--- config.mk ---
export PLATFORM = asap7
export DESIGN_NAME = picorv_uart_bridge_soc
export DESIGN_NICKNAME = d
export VERILOG_FILES = /design/src/rtl/picorv_uart_bridge_soc.sv
export SDC_FILE = /design/constraint.sdc
export NUM_CORES = 2
export LEC_CHECK = 0
export BUFFER_PORTS_ARGS = -buffer_cell BUFx2_ASAP7_75t_R
export CORE_MARGIN = 2
export CORE_UTILIZATION = 65
export CORNER = TC
export CTS_CLUSTER_SIZE = 8
export DETAILED_ROUTE_END_ITERATION = 16
export PLACE_DENSITY = 0.95
export SLEW_MARGIN = 10
export SYNTH_ARGS = -nofsm -noshare
export SYNTH_HDL_FRONTEND = slang
export SYNTH_SLANG_ARGS = --single-unit
export TNS_END_PERCENT = 50
--- constraint.sdc ---
# times in ps, capacitances in fF
create_clock -name clk_i -period 960 [get_ports clk_i]
set_input_delay 240 -clock clk_i [delete_from_list [all_inputs] [get_ports clk_i]]
set_output_delay 240 -clock clk_i [all_outputs]
set_load 0.5 [all_outputs]
--- src/rtl/picorv_uart_bridge_soc.sv ---
// RISC-V core with no local memory; every fetch/load/store is carried over an
// 8N1 UART link as a request frame and answered by a host memory server.
module picorv32_lite #(
    parameter logic [31:0] ProgAddrReset = 32'h0000_0000,
    parameter logic [31:0] StackAddr     = 32'h0000_1000
) (
    input  logic        clk_i,
    input  logic        resetn_i,
    output logic        mem_valid_o,
    output logic        mem_instr_o,
    input  logic        mem_ready_i,
    output logic [31:0] mem_addr_o,
    output logic [31:0] mem_wdata_o,
    output logic [3:0]  mem_wstrb_o,
    input  logic [31:0] mem_rdata_i
);
    typedef enum logic [1:0] {C_FETCH, C_EXEC, C_MEM} cst_e;
    cst_e        cst_q;
    logic [31:0] regs_q [32];
    logic [31:0] pc_q, ir_q, alu, npc, ls_addr, wd, rs1v, rs2v;
    logic [31:0] imm_i, imm_s, imm_u, imm_j;
    logic [3:0]  strb;
    logic        wb, is_ld, is_st;
    logic [6:0]  opc;
    logic [4:0]  rd;
    logic [2:0]  f3;

    assign opc   = ir_q[6:0];
    assign rd    = ir_q[11:7];
    assign f3    = ir_q[14:12];
    assign rs1v  = regs_q[ir_q[19:15]];
    assign rs2v  = regs_q[ir_q[24:20]];
    assign imm_i = {{20{ir_q[31]}}, ir_q[31:20]};
    assign imm_s = {{20{ir_q[31]}}, ir_q[31:25], ir_q[11:7]};
    assign imm_u = {ir_q[31:12], 12'h000};
    assign imm_j = {{12{ir_q[31]}}, ir_q[19:12], ir_q[20], ir_q[30:21], 1'b0};
    assign is_ld = (opc == 7'b0000011);
    assign is_st = (opc == 7'b0100011);

    // Small RV32I subset: LUI, AUIPC, JAL, OP-IMM (add/xor/or/and), loads, stores
    always_comb begin
        alu     = rs1v + imm_i;
        wb      = 1'b0;
        npc     = pc_q + 32'd4;
        ls_addr = rs1v + (is_st ? imm_s : imm_i);
        case (opc)
            7'b0110111: begin alu = imm_u; wb = 1'b1; end
            7'b0010111: begin alu = pc_q + imm_u; wb = 1'b1; end
            7'b1101111: begin alu = pc_q + 32'd4; wb = 1'b1; npc = pc_q + imm_j; end
            7'b0010011: begin
                wb = 1'b1;
                case (f3)
                    3'b100:  alu = rs1v ^ imm_i;
                    3'b110:  alu = rs1v | imm_i;
                    3'b111:  alu = rs1v & imm_i;
                    default: alu = rs1v + imm_i;
                endcase
            end
            default: ;
        endcase
        case (f3[1:0])
            2'b00:   begin strb = 4'b0001 << ls_addr[1:0];         wd = {4{rs2v[7:0]}};  end
            2'b01:   begin strb = 4'b0011 << {ls_addr[1], 1'b0};   wd = {2{rs2v[15:0]}}; end
            default: begin strb = 4'b1111;                         wd = rs2v;            end
        endcase
    end

    always_ff @(posedge clk_i) begin
        if (!resetn_i) begin
            cst_q       <= C_FETCH;
            pc_q        <= ProgAddrReset;
            ir_q        <= '0;
            mem_valid_o <= 1'b0;
            mem_instr_o <= 1'b0;
            mem_addr_o  <= '0;
            mem_wdata_o <= '0;
            mem_wstrb_o <= '0;
            for (int i = 0; i < 32; i++) regs_q[i] <= (i == 2) ? StackAddr : 32'h0;
        end else begin
            case (cst_q)
                C_FETCH: if (!mem_valid_o) begin
                    mem_valid_o <= 1'b1;
                    mem_instr_o <= 1'b1;
                    mem_addr_o  <= pc_q;
                    mem_wstrb_o <= '0;
                end else if (mem_ready_i) begin
                    mem_valid_o <= 1'b0;
                    ir_q        <= mem_rdata_i;
                    cst_q       <= C_EXEC;
                end
                C_EXEC: begin
                    pc_q <= npc;
                    if (is_ld || is_st) begin
                        mem_valid_o <= 1'b1;
                        mem_instr_o <= 1'b0;
                        mem_addr_o  <= ls_addr;
                        mem_wstrb_o <= is_st ? strb : 4'b0000;
                        mem_wdata_o <= wd;
                        cst_q       <= C_MEM;
                    end else begin
                        if (wb && rd != 5'd0) regs_q[rd] <= alu;
                        cst_q <= C_FETCH;
                    end
                end
                C_MEM: if (mem_ready_i) begin
                    mem_valid_o <= 1'b0;
                    if (is_ld && rd != 5'd0) regs_q[rd] <= mem_rdata_i;
                    cst_q <= C_FETCH;
                end
                default: cst_q <= C_FETCH;
            endcase
        end
    end
endmodule

module picorv_uart_bridge_soc #(
    parameter int unsigned ClkFreq       = 12000000,
    parameter int unsigned BaudRate      = 115200,
    parameter logic [31:0] ProgAddrReset = 32'h0000_0000,
    parameter logic [31:0] StackAddr     = 32'h0000_1000
) (
    input  logic clk_i,
    input  logic reset_i,
    input  logic rx_i,
    output logic tx_o
);
    localparam int unsigned Div = ClkFreq / BaudRate;
    localparam int CW = $clog2(Div) + 1;
    localparam logic [CW-1:0] DivM1  = CW'(Div - 1);
    localparam logic [CW-1:0] HalfM1 = CW'(Div / 2 - 1);

    logic        mem_valid, mem_instr, mem_ready, tx_free;
    logic [31:0] mem_addr, mem_wdata, mem_rdata;
    logic [3:0]  mem_wstrb;

    picorv32_lite #(.ProgAddrReset(ProgAddrReset), .StackAddr(StackAddr)) u_core (
        .clk_i(clk_i), .resetn_i(!reset_i),
        .mem_valid_o(mem_valid), .mem_instr_o(mem_instr), .mem_ready_i(mem_ready),
        .mem_addr_o(mem_addr), .mem_wdata_o(mem_wdata), .mem_wstrb_o(mem_wstrb),
        .mem_rdata_i(mem_rdata)
    );

    // Transmitter: idle line is the all-ones shift register draining through bit 0
    logic          tx_busy_q, tx_go_q;
    logic [9:0]    tx_sh_q;
    logic [CW-1:0] tx_cnt_q;
    logic [3:0]    tx_bit_q;
    logic [7:0]    tx_byte_q;
    assign tx_o    = tx_sh_q[0];
    assign tx_free = !tx_busy_q && !tx_go_q;

    always_ff @(posedge clk_i) begin
        if (reset_i) begin
            tx_busy_q <= 1'b0;
            tx_sh_q   <= '1;
            tx_cnt_q  <= '0;
            tx_bit_q  <= '0;
        end else if (!tx_busy_q) begin
            if (tx_go_q) begin
                tx_busy_q <= 1'b1;
                tx_sh_q   <= {1'b1, tx_byte_q, 1'b0};
                tx_cnt_q  <= '0;
                tx_bit_q  <= '0;
            end
        end else if (tx_cnt_q == DivM1) begin
            tx_cnt_q <= '0;
            tx_sh_q  <= {1'b1, tx_sh_q[9:1]};
            if (tx_bit_q == 4'd9) tx_busy_q <= 1'b0;
            else                  tx_bit_q  <= tx_bit_q + 4'd1;
        end else begin
            tx_cnt_q <= tx_cnt_q + CW'(1);
        end
    end

    // Receiver: rx_s_q[1] is the synchronized line, rx_s_q[2] its previous value
    typedef enum logic [1:0] {R_IDLE, R_START, R_DATA, R_STOP} rxst_e;
    rxst_e         rxst_q;
    logic [2:0]    rx_s_q;
    logic [CW-1:0] rx_cnt_q;
    logic [2:0]    rx_bit_q;
    logic [7:0]    rx_sh_q, rx_byte_q;
    logic          rx_vld_q;

    always_ff @(posedge clk_i) begin
        if (reset_i) begin
            rx_s_q    <= 3'b111;
            rxst_q    <= R_IDLE;
            rx_cnt_q  <= '0;
            rx_bit_q  <= '0;
            rx_sh_q   <= '0;
            rx_byte_q <= '0;
            rx_vld_q  <= 1'b0;
        end else begin
            rx_s_q   <= {rx_s_q[1:0], rx_i};
            rx_vld_q <= 1'b0;
            rx_cnt_q <= rx_cnt_q + CW'(1);
            case (rxst_q)
                R_IDLE: begin
                    rx_cnt_q <= '0;
                    if (rx_s_q[2] && !rx_s_q[1]) rxst_q <= R_START;
                end
                R_START: if (rx_cnt_q == HalfM1) begin
                    rx_cnt_q <= '0;
                    rx_bit_q <= '0;
                    rxst_q   <= rx_s_q[1] ? R_IDLE : R_DATA;
                end
                R_DATA: if (rx_cnt_q == DivM1) begin
                    rx_cnt_q <= '0;
                    rx_sh_q  <= {rx_s_q[1], rx_sh_q[7:1]};
                    rx_bit_q <= rx_bit_q + 3'd1;
                    if (rx_bit_q == 3'd7) rxst_q <= R_STOP;
                end
                R_STOP: if (rx_cnt_q == DivM1) begin
                    rxst_q    <= R_IDLE;
                    rx_vld_q  <= rx_s_q[1];
                    rx_byte_q <= rx_sh_q;
                end
                default: rxst_q <= R_IDLE;
            endcase
        end
    end

    // Bridge: request bytes leave frame_q from the bottom, cmd first
    typedef enum logic [2:0] {B_IDLE, B_CMD, B_ADDR, B_DATA, B_WAIT, B_DONE} bst_e;
    bst_e        bst_q;
    logic [1:0]  bcnt_q;
    logic        wr_q, mem_ready_q;
    logic [71:0] frame_q;
    logic [31:0] mem_rdata_q;
    assign mem_ready = mem_ready_q;
    assign mem_rdata = mem_rdata_q;

    always_ff @(posedge clk_i) begin
        if (reset_i) begin
            bst_q       <= B_IDLE;
            bcnt_q      <= '0;
            wr_q        <= 1'b0;
            frame_q     <= '0;
            tx_go_q     <= 1'b0;
            tx_byte_q   <= '0;
            mem_ready_q <= 1'b0;
            mem_rdata_q <= '0;
        end else begin
            tx_go_q     <= 1'b0;
            mem_ready_q <= 1'b0;
            case (bst_q)
                B_IDLE: if (mem_valid) begin
                    frame_q <= {mem_wdata, mem_addr, |mem_wstrb, mem_instr, 2'b00, mem_wstrb};
                    wr_q    <= |mem_wstrb;
                    bcnt_q  <= '0;
                    bst_q   <= B_CMD;
                end
                B_CMD, B_ADDR, B_DATA: if (tx_free) begin
                    tx_go_q   <= 1'b1;
                    tx_byte_q <= frame_q[7:0];
                    frame_q   <= {8'h00, frame_q[71:8]};
                    bcnt_q    <= bcnt_q + 2'd1;
                    if (bst_q == B_CMD) begin
                        bst_q  <= B_ADDR;
                        bcnt_q <= '0;
                    end else if (bcnt_q == 2'd3) begin
                        bst_q  <= (bst_q == B_ADDR && wr_q) ? B_DATA : B_WAIT;
                        bcnt_q <= '0;
                    end
                end
                B_WAIT: if (rx_vld_q) begin
                    bcnt_q <= bcnt_q + 2'd1;
                    if (!wr_q) mem_rdata_q <= {rx_byte_q, mem_rdata_q[31:8]};
                    if (wr_q || bcnt_q == 2'd3) begin
                        bst_q       <= B_DONE;
                        mem_ready_q <= 1'b1;
                    end
                end
                B_DONE:  bst_q <= B_IDLE;
                default: bst_q <= B_IDLE;
            endcase
        end
    end
endmodule

# == Yosys cells after proc, flatten, opt, wreduce, memory -nomap -nowiden ==
# Memory sizes are Yosys's and may differ from the RTL's. A register that Yosys moved wholly into a read port is not among the register bits.
# Index checks and enable logic that the tools add are counted.
# W data, S select, Z words.
# totals
ff_bits,312
latchBits,0
ramBits,1024
romBits,0
output_inout_bits,1
wordCells,229
n_memories,1
# classes
n_addsub,10
mul,0
div,0
magnitude_cmp,0
eq_ne,42
n_shift,2
muxes,92
bitwise,10
reduce_logical,45
# mem_list
name,words,word_bits,rd,rd_ports_with_merged_regs,write_ports,line_no,rtl
u_core.regs_q,32,32,2,2,32,19,logic [31:0] regs_q [32];
# op_table
cell,n
$mux W32,5
$mux W72,2
$pmux W72 S2,1
$add A32 B32 Y32,4
$pmux W32 S2,2
$pmux W32 S4,1
$pmux W32 S3,1
$mux W8,5
$add A32 B3 Y32 const B,1
$and A32 B32 Y32,1
$or A32 B32 Y32,1
$reduce_or A32 Y1,1
$xor A32 B32 Y32,1
$mux W10,3
$mux W2,15
$mux W5,6
$mux W4,7
$mux W3,9
$mux W1,25
$ne A2 B2 Y1 const B,12
$pmux W8 S3,1
$reduce_and A3 Y1,8
$add A8 B1 Y8 const B,2
$eq A8 B7 Y1 const B,2
other kinds (41),85

# == Depth between registers and ports, before layout ==
# depth
depth_word,12
depth_mapped,21
ltp_nobuf,15

# == By module ==
# From an unflattened synthesis, not the netlist that was laid out.
# hier_totals
cells_unflattened,10450
hier_area_um2,1205.649
# by_module_without_submodules
module,instances,cells_each,area_per_inst_um2,seq_area_each_um2
picorv32_lite,1,9570,1084.300,331.549
picorv_uart_bridge_soc,1,880,121.349,51.030

# == Least setup slack after synthesis ==
# Ideal clock, no wire load.
# synth_timing
path_type,register to register
startpoint,register (tool-made name)
endpoint,memory u_core.regs_q[25][30]
setup_ps,6.0
arrival_time_ps,657.8
required_time_ps,954.0
slack_ps,296.2
stages_incl_launch_ff,21
cell_sequence,DFFHQNx1 BUFx4f BUFx3 BUFx3 BUFx2 BUFx3 BUFx3 OAI21x1 AO221x1 AND2x2 INVx1 FAx1 MAJx2 AOI21x1 AO32x1 AOI211x1 OA211x2 OR5x1 AO33x2 BUFx6f AO21x1
# synth_rtl
item,line_no
end: declaration,19

==> out/results.tsv <==
stage	metric	value	unit
run_status	outcome	complete, but fails checks	
run_status	violations	max-slew violations, negative setup slack	
min_path	hp-class	reg2reg	
drt	routed_via_density	10.2	
yosys	ys_seq_area_frac	0.302	
power_and_ir_drop	ir_worst_vdd	0.00275	V
setup_path	end_kind	register	
yosys	ys_seq_elements	1312	
power_and_ir_drop	p_seq_frac	0.355	
timing	fmax	1.04	GHz
finish	fin_util	0.676	
yosys	yosysWarnings	1	
yosys	synthArstFlopShare	0	
die	dieArea	0.00232	mm^2
drt	drt_iter0_drc	4022	
die	die_w	48.2	um
die	io_pins	4	
timing	period_share	1.00	
timing	layout_setup_ws	-3.20	ps
die	core_area	0.00194	mm^2
timing	finalCriticalPeriod	963	ps
drt	remaining_drc_errors	0	
power_and_ir_drop	swShare	0.215	
min_path	whs_path_depth	1	
yosys	synthFlopType	DFFHQNx1	
timing	grt_setup_unrepaired	no	
setup_path	cp.arrival	1066	ps
timing	fin_tns_setup	-14.0	ps
finish	regArea	383	um^2
drt	wl_m4	8790	um
yosys	synthTopCellsByCount	AO21x1, DFFHQNx1, INVx1, BUFx2, OR3x1	
power_and_ir_drop	powerDensity	3750	mW/mm^2
yosys	ys_types	45	
die	die_y	48.2	um
setup_path	cp.required	1062	ps
drt	wire_per_inst	3.68	um
place	port_buffers	3	
yosys	synthCells	10900	
finish	drive_gt1_frac	0.290	
finish	antenna_cells	0	
power_and_ir_drop	p_leak	1490	nW
setup_path	ff2ff_path_depth	15	
power_and_ir_drop	p_int	0.00386	W
power_and_ir_drop	combPwrFrac	0.080	
cts	cts_root_buf	BUFx16f	
global_route	grt_max_degree	216	
cts	numCtsBuffers	181	
timing	final_hold_viol_count	0	
timing	hold_ws	46.7	ps
global_route	grt_first_pass_wirelength	56000	um
yosys	syn_nets	10900	
drt	final_antenna_net_count	0	
drt	wirelength	39300	um
run	cap_violations	0	
power_and_ir_drop	switchingPower	0.00106	W
timing	slew_violations	125	
cts	clock_sinks	1312	
setup_path	critPathKind	reg2reg	
yosys	syn_area	0.00127	mm^2
global_route	track_usage	0.192	
cts	ctsHoldBuffers	0	
die	num_rows	163	
drt	drtPass1Iterations	8	
finish	fillers	7454	
global_route	gr-total-overflow	0	
finish	area_growth	3.43	%
drt	dr_wl_m3	18100	um
timing	tightest_slew	384	ps
power_and_ir_drop	pwr-share-clk	0.565	
drt	wl_m2	9180	um
cts	insertion_delay	126	ps
setup_path	path_max_fanout	115	
finish	multi_input_area	756	um^2
timing	worst_clock_skew	20.0	ps
cts	cts_max_level	4	
timing	setup_viol	7	
global_route	grt_pass1_vias	95300	
die	initial_core_util	0.654	
finish	final_nets	10200	
drt	vias	109000	
cts	path_clk_slew	11	ps
power_and_ir_drop	power.total	0.00492	W
timing	timing.slew.headroom	-0.201	
place	hpwl	24100	um
yosys	synth_most_common_cell	AO21x1	
cts	cts_tree	done	
yosys	avgSynthCellArea	0.116	um^2
yosys	synth_area_leaders	DFFHQNx1, AO21x1, OR3x1, OA211x2, BUFx2	
place	place.gp.congestion	0.738	
setup_path	start_kind	register	
yosys	synth_top_area_cell	DFFHQNx1	
yosys	synth_top_area_share	0.302	
cts	clock_path_buffers	3	
## power by group through the flow
| stage | Clock, W | Combinational, W | Sequential (W) |
|---|---|---|---|
| finish | 0.00278 | 0.000393 | 0.00174 |
| global route | 0.00282 | 0.000403 | 0.00175 |
| CTS | 0.00276 | 0.000383 | 0.00175 |
| detailed placement | 0 | 0.000376 | 0.00178 |
| global placement | 0 | 0.000368 | 0.00178 |
| floorplan | 0 | 0.000358 | 0.00178 |
## kinds of logic after synthesis
kind of cell             share of synthesized area
flip-flops                                   0.302
AO/OA/AOI/OAI                                0.345
buffers and inverters                        0.102
XOR/XNOR                                    0.0207
adder cells (fa/ha/maj)                    0.00561
AND/OR/NAND/NOR                              0.224
## metrics by stage
step           std cells  setup WS [ps]  area, um^2
2_1_floorplan      10900            296        1270
3_3_place_gp       10400            136        1220
3_5_place_dp       10400            134        1220
4_1_cts            10700            121        1310
5_1_grt            10700           39.5        1310
6_report           10700          -3.20        1310
## sequential cells by signal, indices dropped and copies added (netlist names), 9 cells and up, named ones only
register / count
mem_rdata: 32
u_core.ir_q: 32
tx_sh_q: 9
u_core.regs_q: 992
u_core.mem_addr_o: 32
u_core.pc_q: 31
frame_q: 72
u_core.mem_wdata_o: 32
## critical path: stages (launching register included)
cell and delay (ps):
DFFHQNx3 85, BUFx10 48, NOR2x2 106, AOI221x1 29, AO221x1 43, AND2x2 39
INVx1 25, FAx1 40, MAJx2 44, AOI21x1 14, AO32x1 37, AOI211x1 53
OA21x2 41, XNOR2x2 36, AOI22x1 94, AO221x1 51
## worst paths after layout
| kind | startpoint | slack (ps) | end |
|---|---|---|---|
| worst max-delay path | register | -3 | u_core.regs_q[16][22] |
| worst min-delay path | rx_s_q[0] | 47 | rx_s_q[1] |
| worst max register to register | register | -3 | u_core.regs_q[16][22] |
| worst min register to register | rx_s_q[0] | 47 | rx_s_q[1] |
## metal layers
metal / share of wire / GRT usage / up-vias
M2: 0.23 / 0.370 / 55200
M4: 0.22 / 0.105 / 2584
M7: 0.0022 / 0.00398 / -
M1: - / - / 36500
M5: 0.073 / 0.0851 / 246
M3: 0.46 / 0.376 / 14400
M6: 0.0081 / 0.00575 / 26
## layout by cell type (no fill, tap or decap), drive strengths merged, types with 11 or more instances in the layout
| cell | instances |
|---|---|
| NAND3 | 13 |
| OR5 | 12 |
| DFFHQN | 1312 |
| OA21 | 537 |
| OAI22 | 58 |
| AO211 | 19 |
| AOI22 | 11 |
| OR3 | 1000 |
| XOR2 | 34 |
| OA22 | 16 |
| NOR3 | 35 |
| AOI221 | 11 |
| AO22 | 12 |
| AO32 | 28 |
| OA33 | 30 |
| OR4 | 51 |
| AO21 | 1643 |
| INV | 1091 |
| BUF | 441 |
| CKINVDC | 13 |
| OA211 | 694 |
| OA31 | 42 |
| AO221 | 250 |
| NAND2 | 669 |
| AND4 | 77 |
| AOI211 | 43 |
| OAI21 | 447 |
| AOI21 | 126 |
| MAJ | 48 |
| AND2 | 672 |
| OR2 | 202 |
| AND3 | 229 |
| XNOR2 | 130 |
| NOR2 | 210 |
| AND5 | 15 |
| OA221 | 23 |
| AO31 | 12 |
## cell type report
type,count,share of cell area
Multi-Input combinational cell,7414,0.576
Sequential cell,1312,0.292
Clock buffer,247,0.0642
Inverter,1090,0.0366
Timing Repair Buffer,194,0.0173
Tap cell,408,0.00907
Clock inverter,14,0.00471
## what timing repair did
item | CTS | global route
gates resized for setup | 0 | 1
endpoints found under the hold margin | 0 | 0
setup buffers | 0 | 0
setup endpoints to repair | 0 | 3
Power figures use the tool's default switching activity.
